## config.mk

```make
export PLATFORM = ihp-sg13g2
export DESIGN_NAME = truth_table_sweeper
export DESIGN_NICKNAME = d
export VERILOG_FILES = /design/src/rtl/truth_table_sweeper.sv
export SDC_FILE = /design/constraint.sdc
export NUM_CORES = 1
export LEC_CHECK = 0
export BUFFER_PORTS_ARGS = -buffer_cell sg13g2_buf_2
export CAP_MARGIN = 20
export CORE_MARGIN = 17
export CORE_UTILIZATION = 52
export DETAILED_ROUTE_END_ITERATION = 6
export GPL_TIMING_DRIVEN = 0
export PLACE_DENSITY = 0.75
export SLEW_MARGIN = 30
export SYNTH_ARGS = -nofsm -noshare
export SYNTH_HDL_FRONTEND = slang
export SYNTH_SLANG_ARGS = --single-unit
```

## constraint.sdc

```tcl
create_clock -name clk -period 1.2 [get_ports clk]
set_clock_uncertainty 0.15 [all_clocks]
set_input_delay 0.3 -clock clk [delete_from_list [all_inputs] [get_ports clk]]
set_output_delay 0.3 -clock clk [all_outputs]
set_load 0.03 [all_outputs]
```

## src/rtl/truth_table_sweeper.sv

```systemverilog
// truth_table_sweeper
//   Characterizes a 3-input / 1-output combinational circuit. It walks the
//   eight input rows 000..111 on {in1,in2,in3} and holds each row for SETTLE
//   cycles. At the end of each row it samples dut_out into table_out[7-row],
//   so row 000 lands in the MSB. When the last row has been sampled, it
//   compares the assembled code with the expected code that was latched at
//   start.
//
// Ports
//   clk, rst_n      clock, asynchronous active-low reset
//   start, abort    sweep request (taken in IDLE only), cancel (taken in SETTLE only)
//   expected[7:0]   expected truth-table code, latched when start is accepted
//   in1..in3        row drive to the CUT; in1 is the row MSB
//   dut_out         CUT output
//   busy, done      sweep in progress; one-cycle completion pulse
//   table_out[7:0]  captured code, held until the next accepted start
//   match           table_out == latched expected code, valid from done on
//
// Optional feature (macro TT_SWEEP_SYNC_EN)
//   When defined, dut_out passes through a two-flop synchronizer before it is
//   sampled. The sampled value then lags the CUT by two cycles, which is why
//   SETTLE must be at least 3.
module truth_table_sweeper #(
    parameter int SETTLE = 4,
    parameter int CNT_W  = 8
) (
    input  logic       clk,
    input  logic       rst_n,
    input  logic       start,
    input  logic       abort,
    input  logic [7:0] expected,
    output logic       in1,
    output logic       in2,
    output logic       in3,
    input  logic       dut_out,
    output logic       busy,
    output logic       done,
    output logic [7:0] table_out,
    output logic       match
);

    typedef enum logic [1:0] {S_IDLE, S_SETTLE, S_DONE} state_t;

    localparam logic [CNT_W-1:0] LAST = CNT_W'(SETTLE - 1);

    state_t           state_q, state_d;
    logic [2:0]       row_q, row_d;
    logic [CNT_W-1:0] cnt_q, cnt_d;
    logic [7:0]       table_q, table_d;
    logic [7:0]       exp_q, exp_d;
    logic             match_q, match_d;
    logic             busy_q, busy_d;
    logic             done_q, done_d;
    logic [2:0]       drv_q, drv_d;
    logic             sample_bit;
    logic             last_sample;

    if (SETTLE < 1 || SETTLE > 255) begin : g_settle_range
        $error("truth_table_sweeper: SETTLE must be in 1..255");
    end
    if ((2 ** CNT_W) <= SETTLE) begin : g_cnt_w
        $error("truth_table_sweeper: CNT_W too narrow for SETTLE");
    end

`ifdef TT_SWEEP_SYNC_EN
    logic sync1_q, sync2_q;

    if (SETTLE < 3) begin : g_sync_settle
        $error("truth_table_sweeper: SETTLE must be >= 3 with the input synchronizer");
    end

    always_ff @(posedge clk or negedge rst_n) begin
        if (!rst_n) begin
            sync1_q <= 1'b0;
            sync2_q <= 1'b0;
        end else begin
            sync1_q <= dut_out;
            sync2_q <= sync1_q;
        end
    end
    assign sample_bit = sync2_q;
`else
    assign sample_bit = dut_out;
`endif

    assign last_sample = (cnt_q == LAST);

    // State register
    always_ff @(posedge clk or negedge rst_n) begin
        if (!rst_n) state_q <= S_IDLE;
        else        state_q <= state_d;
    end

    // Next-state logic; abort wins over start and over the last sample
    always_comb begin
        state_d = state_q;
        case (state_q)
            S_IDLE:   if (start && !abort) state_d = S_SETTLE;
            S_SETTLE: begin
                if (abort)                          state_d = S_IDLE;
                else if (last_sample && row_q == 3'd7) state_d = S_DONE;
            end
            S_DONE:   state_d = S_IDLE;
            default:  state_d = S_IDLE;
        endcase
    end

    // Datapath / output next values. Every output is a flop, so each
    // output's next value is derived from state_d.
    always_comb begin
        row_d   = row_q;
        cnt_d   = cnt_q;
        table_d = table_q;
        exp_d   = exp_q;
        match_d = match_q;
        case (state_q)
            S_IDLE: begin
                if (start && !abort) begin
                    exp_d   = expected;
                    table_d = 8'h00;
                    match_d = 1'b0;
                    row_d   = 3'd0;
                    cnt_d   = '0;
                end
            end
            S_SETTLE: begin
                if (abort) begin
                    row_d   = 3'd0;
                    cnt_d   = '0;
                    match_d = 1'b0;
                end else if (last_sample) begin
                    table_d[3'd7 - row_q] = sample_bit;
                    cnt_d = '0;
                    if (row_q == 3'd7) begin
                        row_d   = 3'd0;
                        // table_d already holds the final bit here
                        match_d = (table_d == exp_q);
                    end else begin
                        row_d = row_q + 3'd1;
                    end
                end else begin
                    cnt_d = cnt_q + CNT_W'(1);
                end
            end
            default: ;
        endcase
        busy_d = (state_d == S_SETTLE);
        done_d = (state_d == S_DONE);
        drv_d  = (state_d == S_SETTLE) ? row_d : 3'd0;
    end

    always_ff @(posedge clk or negedge rst_n) begin
        if (!rst_n) begin
            row_q   <= 3'd0;
            cnt_q   <= '0;
            table_q <= 8'h00;
            exp_q   <= 8'h00;
            match_q <= 1'b0;
            busy_q  <= 1'b0;
            done_q  <= 1'b0;
            drv_q   <= 3'd0;
        end else begin
            row_q   <= row_d;
            cnt_q   <= cnt_d;
            table_q <= table_d;
            exp_q   <= exp_d;
            match_q <= match_d;
            busy_q  <= busy_d;
            done_q  <= done_d;
            drv_q   <= drv_d;
        end
    end

    assign {in1, in2, in3} = drv_q;
    assign busy      = busy_q;
    assign done      = done_q;
    assign table_out = table_q;
    assign match     = match_q;

endmodule

```

; ---- Word-level counts from Yosys, hierarchy flattened
; Cells that the tools add are included.
; W data, S select, Z words.
[word_totals]
regBits = 35
input_bits = 13
elab_cells = 60
[op_classes]
add_sub_neg = 3
order_cmp = 2
eq_ne = 11
muxes = 25
reduce_logical = 10
[op_table]
columns = operator, count
row1 = $mux W8, 5
row2 = $pmux W8 S2, 2
row3 = $mux W3, 5
row4 = $add A8 B1 Y8 const B, 1
row5 = $bwmux W8, 1
row6 = $eq A8 B2 Y1 const B, 1
row7 = $eq A8 B8 Y1, 1
row8 = $reduce_and A4 Y1, 2
row9 = $mux W2, 3
row10 = $ne A2 B2 Y1 const B, 3
row11 = $ne A3 B3 Y1 const B, 2
row12 = $pmux W3 S2, 1
row13 = $mux W1, 5
row14 = $eq A2 B1 Y1 const B, 2
row15 = $lt A3 B4 Y1 const B, 1
row16 = $pmux W2 S2, 1
row17 = $reduce_and A2 Y1, 2
row18 = $add A3 B1 Y3 const B, 1
row19 = $demux W1 S3, 1
row20 = $eq A3 B3 Y1 const B, 1
row21 = $ge A3 B1 Y1 const B, 1
row22 = $logic_and A1 B1 Y1, 3
row23 = $sub A3 B3 Y3 const A, 1
row24 = $eq A2 B2 Y1 const B, 1
row25 = 4 further kinds, 4

; ---- Depth between registers and ports, before layout
; Gate-level depths: netlist of run 1.
[depth]
word_depth = 11
mapped_depth = 8

; ---- Worst setup path after synthesis of run 1
; Ideal clock, no wire load.
[synth_timing]
kind = register to register
startpoint = register, netlist name done
endpoint = register row_q[2]
setup_ns = 0.117
arrival_ns = 1.028
required_time_ns = 0.933
path_slack_ns = -0.095
stages_incl_launch_ff = 8
synth_period_minus_slack_ns = 1.295
path_cell_list = dfrbpq_1 > nand2b_1 > buf_4 > or2_1 > buf_1 > buf_1 > nor4_1 > a21o_1
[synth_lines]
columns = item, line_no
row1 = end signal: assignment, 163  ; row_q <= row_d;
row2 = end: declaration, 47  ; logic [2:0] row_q, row_d;

; ---- Worst setup path after layout of run 1
[layout_timing]
startpoint = register cnt_q[7]
endpoint = register match_q (netlist: match)
[layout_via]
elab_chain_len = 3
[layout_rtl]
columns = item, line_no
row1 = start: declaration, 48  ; logic [CNT_W-1:0] cnt_q, cnt_d;
row2 = start signal: assignment, 164  ; cnt_q <= cnt_d;
row3 = $eq A8 B2 Y1, 86  ; assign last_sample = (cnt_q == LAST);
row4 = $ne A3 B3 Y1 (no line), -
row5 = $reduce_and A4 Y1 (no line), -
row6 = end signal: assignment, 167  ; match_q <= match_d;
row7 = end: declaration, 51  ; logic match_q, match_d;
; Every way passes these cells.
; A chain may end at the register's enable or synchronous reset.

==> reports/metrics.yaml, run 1 <==
syn_area_um2: 3490
cp_top_family: "simple AND/OR/NAND/NOR gates"
start_util: 0.539
drv_cap: 0
cp.depth: 5
core_region_area_um2: 6480
clockPowerShare: 0.225
io_buffers: 26
grt_max_degree: 9
hpwl_um: 4720
rsz0062_at_grt: "yes"
worstSetupEndpoint: "match"
track_usage: 0.0747
slowest_stage: "or4_1"
status: "finished, violations left"
internal_power_w: 0.00206
syn_inst: 215
ys_seq_elements: 33
route.detailed.drc: 0
io_pins: 27
grt_pass1_vias: 1831
holdPathStages: 2
tightest_slew_ns: 0.252
violations: "setup timing"
synth_top_area_cell: "dfrbpq_1"
p_seq_frac: 0.642
cts_num_sinks: 33
fp.dieH_um: 116
synthTopCellsByArea: "dfrbpq_1, o21ai_1, mux2_1"
cp.required_ns: 1.15
setup_viol: 16
drt_wl_total_um: 7470
dp_cells: 255
clockBufferDepth: 2
routabilityCongestion: 0.475
n_tap_cell: 0
place_ws_ns: -0.353
die_x_um: 116
antennaDiodeCount: 0
cts_tree: "built"
syn_nets: 228
yosysTopAreaCellShare: 0.463
ys.warnings.count: 1
holdBufCountCts: 0
p_sw_frac: 0.191
finalNetCount: 316
synth_common_cells: "dfrbpq_1, o21ai_1, nor2_1"
cp-end-kind: "flop"
cp-start-kind: "flop"
ys.flop_type: "dfrbpq_1"
period_minus_slack_ns: 1.32
powerDensity_nw_per_um2: 553
cts.clk_slew.worst_paths_ns: 0.04
r2r-start: "cnt_q[7]"
drt-initial-drc-count: 88
antenna_found_initial: 0
synthDistinctLibCells: 30
cts_buffers: 9
firstDrtPassIters: 4
synth_seq_area_share: 0.463
slew_headroom: 0.900
synth_area_per_cell_um2: 16.2
arrival_ns: 1.27
drv_fanout: 0
vias_per_cell: 5.97
hold_class: "primary input to flop"
timing.setup.tns_ns: -1.27
row_count: 21
path_max_fanout: 4
vias: 1839
fin_cells: 308
criticalPathCategory: "flop to flop"
area_delta_synth_final_pct: 31.7
final_util: 0.710
ff2ff_setup_slack_ns: -0.12
clk_latency_ns: 0.22
slowest_delay_ns: 0.25
crit_chain: "or4_1 > or3_2 > nor4_2 > nand4_1 > o21ai_1"
antenna_left: 0
layout_setup_ws_ns: -0.123
clock.fmax_mhz: 756
cts-htree-levels: 3
grt_pass1_wl_um: 11200
p_switching_w: 0.000487
hold_viol_final: 0
ir_drop_uv: 3540
p_leak_nw: 150
wl_per_cell_um: 24.3
min_from: "expected[4]"
drv_slew: 0
finalCritPeriodShare: 1.10
worstPathBufferInverterCount: 0
cp-startpoint: "cnt_q[7]"
drive_gt1_frac: 0.305
comb_power_share: 0.133
root_buffer: "buf_4"
yosysMostFrequentCell: "dfrbpq_1"
r2r_end: "match"
die_area_um2: 13400
worst-r2r-cell-count: 5
grt_overflow: 0
-- layout by cell type, fill, tap and decap left out, types with 4 or more instances in the layout --
cell type   n
o21ai_1    26
nand3b_1    6
nand4_1     5
buf_1      37
or4_1       4
buf_2      35
dfrbpq_1   23
mux2_1     10
nor2_2      6
a21oi_2     4
buf_8       9
nor2_1     14
nand2b_1   12
inv_1      17
nor2b_1     8
nand2_1     9
nor4_2      4
buf_4      16
dfrbpq_2   10
nand3_1     6
xnor2_1     5
a21oi_1    10
a21o_1     13
-- registers in the layout, summed over array words and instances, names as in the netlist --
signal     cells
busy           1
cnt_q          8
done           1
drv_q          3
exp_q          8
match          1
row_q          3
table_out      8
-- routing by layer --
metal	up-vias	part of all wire	track usage	wire (µm)
Metal1	955	-	-	-
Metal2	838	0.54	0.184	4000
Metal3	46	0.43	0.122	3240
Metal4	0	0.029	0	220
Metal5	-	0	0	0
-- power by group through the flow --
stage	clock network, W	logic (W)	registers, W
after floorplan	0	0.000188	0.00164
after global placement	0	0.000254	0.00165
after detailed placement	0	0.000271	0.00165
after CTS	0.000585	0.000329	0.00163
after global routing	0.000631	0.000366	0.00164
final	0.000574	0.000337	0.00163
-- how the worst min path moves through the flow --
stage          endpoint  slack [ns]
2_1_floorplan  cnt_q[7]        0.12
3_3_place_gp   cnt_q[7]        0.14
3_5_place_dp   cnt_q[7]        0.14
4_1_cts        exp_q[4]        0.11
5_1_grt        exp_q[0]        0.09
6_report       exp_q[4]        0.12
-- cell families after synthesis --
family | synth area share
AO/OA/AOI/OAI | 0.156
XOR/XNOR | 0.0291
buffers and inverters | 0.0597
flip-flops | 0.463
multiplexers | 0.0519
AND/OR/NAND/NOR | 0.241
-- through the flow --
stage | power [W] | hold WS, ns | cell area, µm²
final | 0.00254 | 0.117 | 4600
after global routing | 0.00264 | 0.0910 | 4600
after CTS | 0.00254 | 0.106 | 4430
after detailed placement | 0.00192 | 0.141 | 3850
after global placement | 0.00190 | 0.138 | 3750
after floorplan | 0.00183 | 0.120 | 3510
-- cell type report --
type | instances | area (µm²)
Multi-Input combinational cell | 159 | 1750
Fill cell | 308 | 1880
Inverter | 10 | 54.4
Timing Repair Buffer | 79 | 820
Sequential cell | 33 | 1630
Buffer | 11 | 171
Clock inverter | 7 | 38.1
Clock buffer | 9 | 131
-- repair_timing --
| action | CTS | global route |
|---|---|---|
| setup buffers | 27 | 13 |
| endpoints found under the hold margin | 0 | 0 |
| pin swaps | 17 | 19 |
| setup endpoints to repair | 32 | 47 |
| gates resized for setup | 39 | 24 |
(Power assumes the default switching activity.)
==> run 2: changes to the inputs <==
==> constraint.sdc (replaced) <==
create_clock -name clk -period 1.2 [get_ports clk]
set_clock_uncertainty 0.15 [all_clocks]
set_input_delay 0.24 -clock clk [delete_from_list [all_inputs] [get_ports clk]]
set_output_delay 0.24 -clock clk [all_outputs]
set_load 0.03 [all_outputs]
==> run 2 against run 1 <==
The run still ends with setup timing unresolved; die area is the same; design area is essentially flat; register-to-register slack is essentially flat; routed wire length grew 0.75%; sequential power is essentially flat.
==> reports/metrics.yaml, run 2 (synthesis results as in run 1) <==
violations: "setup timing"  # unchanged
n_tap_cell: 0  # unchanged
slowest_delay_ns: 0.25  # about the same
antenna_left: 0  # unchanged
final_util: 0.710  # about the same
routabilityCongestion: 0.475  # unchanged
rsz0062_at_grt: "yes"  # unchanged
vias_per_cell: 5.99  # was 5.97
drt-initial-drc-count: 91  # was 88
layout_commonest_cell: "buf_1"  # unchanged
cp_top_family: "simple AND/OR/NAND/NOR gates"  # unchanged
io_buffers: 26  # unchanged
clock.fmax_mhz: 755  # was 756 MHz
finalCritPeriodShare: 1.10  # about the same
drv_cap: 0  # unchanged
drv_fanout: 0  # unchanged
wl_per_cell_um: 24.4  # was 24.3 µm
path_max_fanout: 4  # unchanged
r2r-start: "cnt_q[7]"  # unchanged
layout_common_cells: "buf_1, buf_2, o21ai_1"  # unchanged
fin_cells: 308  # unchanged
crit_chain: "or4_1 > or3_2 > nor4_2 > nand4_1 > o21ai_1"  # unchanged
criticalPathCategory: "flop to flop"  # unchanged
cts-htree-levels: 3  # unchanged
vias: 1844  # was 1839
drive_gt1_frac: 0.299  # was 0.305
firstDrtPassIters: 4  # unchanged
grtUsagemetal2: 0.184  # unchanged
slowest_stage: "or4_1"  # unchanged
tightest_slew_ns: 0.252  # about the same
gr-usage-metal3: 0.122  # unchanged
arrival_ns: 1.28  # was 1.27 ns
grt_max_degree: 9  # unchanged
cts_buffers: 9  # unchanged
antenna_found_initial: 0  # unchanged
ir_drop_uv: 3590  # was 3540 µV
route.detailed.drc: 0  # unchanged
cts_num_sinks: 33  # unchanged
cp-start-kind: "flop"  # unchanged
dp_cells: 255  # unchanged
die_x_um: 116  # unchanged
area_delta_synth_final_pct: 31.6  # was 31.7%
core_region_area_um2: 6480  # unchanged
worstPathBufferInverterCount: 0  # unchanged
die_area_um2: 13400  # unchanged
drt_wl_total_um: 7530  # was 7470 µm
grt_pass1_wl_um: 11200  # unchanged
hold_class: "primary input to flop"  # unchanged
start_util: 0.539  # unchanged
antennaDiodeCount: 0  # unchanged
root_buffer: "buf_4"  # unchanged
status: "finished, violations left"  # unchanged
hpwl_um: 4720  # unchanged
cts.clk_slew.worst_paths_ns: 0.04  # about the same
row_count: 21  # unchanged
powerDensity_nw_per_um2: 553  # about the same
grt_overflow: 0  # unchanged
fp.dieH_um: 116  # unchanged
multi_input_area_um2: 1750  # unchanged
n_fill_cell: 309  # was 308
busiest_layer: "Metal2"  # unchanged
hold_viol_final: 0  # unchanged
slew_headroom: 0.900  # about the same
ff2ff_setup_slack_ns: -0.12  # about the same
finalNetCount: 316  # unchanged
clockBufferDepth: 2  # unchanged
min_from: "expected[4]"  # unchanged
setup_viol: 16  # unchanged
holdWs_ns: 0.0577  # was 0.117 ns
grt_pass1_vias: 1831  # unchanged
grt_util_metal4: 0  # unchanged
period_minus_slack_ns: 1.32  # about the same
cp-end-kind: "flop"  # unchanged
cts_tree: "built"  # unchanged
clk_latency_ns: 0.22  # about the same
holdBufCountCts: 0  # unchanged
layout_setup_ws_ns: -0.125  # was -0.123 ns
track_usage: 0.0747  # unchanged
p_leak_nw: 150  # about the same
cp.required_ns: 1.15  # about the same
io_pins: 27  # unchanged
cp-startpoint: "cnt_q[7]"  # unchanged
drv_slew: 0  # unchanged
ff_latch_area_um2: 1630  # unchanged
run 2: changes by cell type in the layout (fill, tap and decap cells not counted):
cell   previous run  this run
buf_1            37        39
buf_2            35        33
run 2: per-layer routing:
layer / vias to the layer above / routed length, µm / part of all wire
Metal5: - / 0 / 0
Metal3: 44 / 3250 / 0.43
Metal1: 954 / - / -
Metal2: 846 / 4020 / 0.53
Metal4: 0 / 250 / 0.033
run 2: metrics by stage:
step | worst slack (ns) | total power [W] | setup TNS [ns] | instance area (µm²)
after floorplan | -0.0233 | 0.00183 | -0.0453 | 3510
after global placement | -0.156 | 0.00190 | -1.69 | 3750
after detailed placement | -0.353 | 0.00192 | -8.06 | 3850
after CTS | -0.0964 | 0.00254 | -0.961 | 4430
after global routing | -0.180 | 0.00264 | -2.21 | 4600
final | -0.125 | 0.00254 | -1.29 | 4600
run 2: path summary, 6_finish.rpt:
check	cells past startpoint	to
worst max-delay path	5	match
worst min-delay path	2	exp_q[4]
worst max register to register	5	match
worst min register to register	1	cnt_q[1]
max in group asynchronous	4	drv_q[2]
min in group asynchronous	2	table_out[5]
run 2: timing repair:
action | in CTS | in global routing
endpoints found under the setup margin | 32 | 31
setup buffers | 27 | 13
pin swaps | 17 | 19
gates resized for setup | 39 | 22
run 2: layout make-up:
class / instances / share of cell area
timing repair buffer: 79 / 0.178
multi-input combinational: 159 / 0.381
clock inverter: 7 / 0.00829
clock buffer: 9 / 0.0284
inverter: 10 / 0.0118
sequential: 33 / 0.356
buffer: 11 / 0.0371
run 2: power breakdown:
group	switching, W	internal (W)
logic	0.000155	0.000181
registers	0.0000494	0.00158
clock network	0.000283	0.000292
==> run 3: changes to the inputs <==
- BUFFER_PORTS_ARGS: -buffer_cell sg13g2_buf_2 -> -buffer_cell sg13g2_buf_4
- SKIP_CTS_REPAIR_TIMING: default -> 1
==> run 3 against run 2 <==
The flow still finishes with violations (setup timing); critical path type unchanged; final cell count down 1.6%; maximum frequency is 3.3% lower; highest routed layer unchanged; die area unchanged.
==> reports/metrics.yaml, run 3 (synthesis results as in run 1) <==
grt_pass1_wl_um: 10100  # was 11200 µm
start_util: 0.539  # unchanged
finalNetCount: 311  # was 316
status: "finished, violations left"  # unchanged
cp.required_ns: 1.15  # about the same
layout_common_cells: "buf_4, buf_1, o21ai_1"  # was buf_1, buf_2, o21ai_1
cts_tree: "built"  # unchanged
die_x_um: 116  # unchanged
core_region_area_um2: 6480  # unchanged
routabilityCongestion: 0.482  # was 0.475
area_delta_synth_final_pct: 35.6  # was 31.6%
dp_cells: 255  # unchanged
hpwl_um: 4770  # was 4720 µm
arrival_ns: 1.32  # was 1.28 ns
power.total_w: 0.00258  # was 0.00254 W
wl_per_cell_um: 23.9  # was 24.4 µm
grt_overflow: 0  # unchanged
drv_slew: 0  # unchanged
cts.clk_slew.worst_paths_ns: 0.05  # was 0.04 ns
period_minus_slack_ns: 1.37  # was 1.32 ns
tightest_slew_ns: 0.293  # was 0.252 ns
clk_latency_ns: 0.23  # was 0.22 ns
clock.fmax_mhz: 730  # was 755 MHz
vias: 1840  # was 1844
drv_cap: 0  # unchanged
io_buffers: 26  # unchanged
setup_viol: 19  # was 16
firstDrtPassIters: 4  # unchanged
violations: "setup timing"  # unchanged
drive_gt1_frac: 0.304  # was 0.299
path_max_fanout: 8  # was 4
row_count: 21  # unchanged
io_pins: 27  # unchanged
clockBufferDepth: 2  # unchanged
root_buffer: "buf_4"  # unchanged
n_fill_cell: 278  # was 309
rsz0062_at_grt: "yes"  # unchanged
ir_drop_uv: 3470  # was 3590 µV
powerDensity_nw_per_um2: 545  # was 553 nW/µm²
fp.dieH_um: 116  # unchanged
criticalPathCategory: "flop to flop"  # unchanged
antenna_found_initial: 0  # unchanged
grt_pass1_vias: 1684  # was 1831
ff_latch_area_um2: 1630  # about the same
die_area_um2: 13400  # unchanged
min_from: "expected[4]"  # unchanged
holdPathStages: 2  # unchanged
cts_buffers: 9  # unchanged
cts-htree-levels: 3  # unchanged
hold_end: "exp_q[4]"  # unchanged
cp-end-kind: "flop"  # unchanged
cp-start-kind: "flop"  # unchanged
layout_setup_ws_ns: -0.170  # was -0.125 ns
track_usage: 0.0673  # was 0.0747
hold_class: "primary input to flop"  # unchanged
final_util: 0.731  # was 0.710
drt-initial-drc-count: 107  # was 91
layout_commonest_cell: "buf_4"  # was buf_1
finalCritPeriodShare: 1.14  # was 1.10
drt_wl_total_um: 7230  # was 7530 µm
r2r-start: "row_q[1]"  # was cnt_q[7]
multi_input_area_um2: 1750  # about the same
n_tap_cell: 0  # unchanged
worst-r2r-cell-count: 7  # was 5
grt_max_degree: 9  # unchanged
vias_per_cell: 6.07  # was 5.99
route.detailed.drc: 0  # unchanged
fin_cells: 303  # was 308
slew_headroom: 0.883  # was 0.900
antenna_left: 0  # unchanged
cts_num_sinks: 33  # unchanged
antennaDiodeCount: 0  # unchanged
ff2ff_setup_slack_ns: -0.17  # was -0.12 ns
p_leak_nw: 149  # was 150 nW
r2r_end: "match"  # unchanged
drv_fanout: 0  # unchanged
hold_viol_final: 0  # unchanged
## run 3: cell types whose count changed in the layout (fill, tap and decap cells not counted), sizes merged
cell / previous run / this run
buf: 99 / 94
## run 3: how the worst max path moves through the flow
stage / depth (start not counted) / from / end / slack, ns
after floorplan: 5 / cnt_q[5] / match / -0.02
after global placement: 6 / cnt_q[5] / table_out[3] / -0.16
after detailed placement: 8 / row_q[2] / match / -0.37
after CTS: 8 / row_q[2] / match / -0.38
after global routing: 7 / row_q[1] / match / -0.22
final: 7 / row_q[1] / match / -0.17
## run 3: cell type report
class / instances / area share
Clock buffer: 9 / 0.0276
Clock inverter: 7 / 0.00805
Buffer: 12 / 0.0421
Inverter: 10 / 0.0115
Multi-Input combinational cell: 159 / 0.369
Sequential cell: 33 / 0.344
Timing Repair Buffer: 73 / 0.197
## run 3: critical path, cell delays in order (launching register included)
cell	delay [ns]
dfrbpq_1	0.21
buf_8	0.09
buf_2	0.12
nand3b_1	0.17
a22oi_1	0.12
nand3_1	0.10
or4_1	0.19
o21ai_1	0.09
## run 3: stage by stage
step                      setup TNS, ns  hold WS, ns  instance area (µm²)  setup WS [ns]
final                             -1.77       0.0556                 4740         -0.170
after global routing              -2.81       0.0313                 4740         -0.221
after CTS                         -5.47       0.0494                 4160         -0.382
after detailed placement          -8.36        0.143                 3990         -0.372
after global placement            -1.77        0.138                 3890         -0.161
after floorplan                 -0.0453        0.120                 3510        -0.0233
## run 3: per-layer routing
layer	global-route usage	vias to the layer above	wire (µm)
Metal5	0	-	0
Metal3	0.111	49	3240
Metal2	0.165	845	3670
Metal1	-	946	-
Metal4	0	0	327
## run 3: where the power goes
part	internal (W)	switching (W)
clock	0.000292	0.000291
combinational	0.000207	0.000154
sequential	0.00158	0.0000512
total	0.00208	0.000497
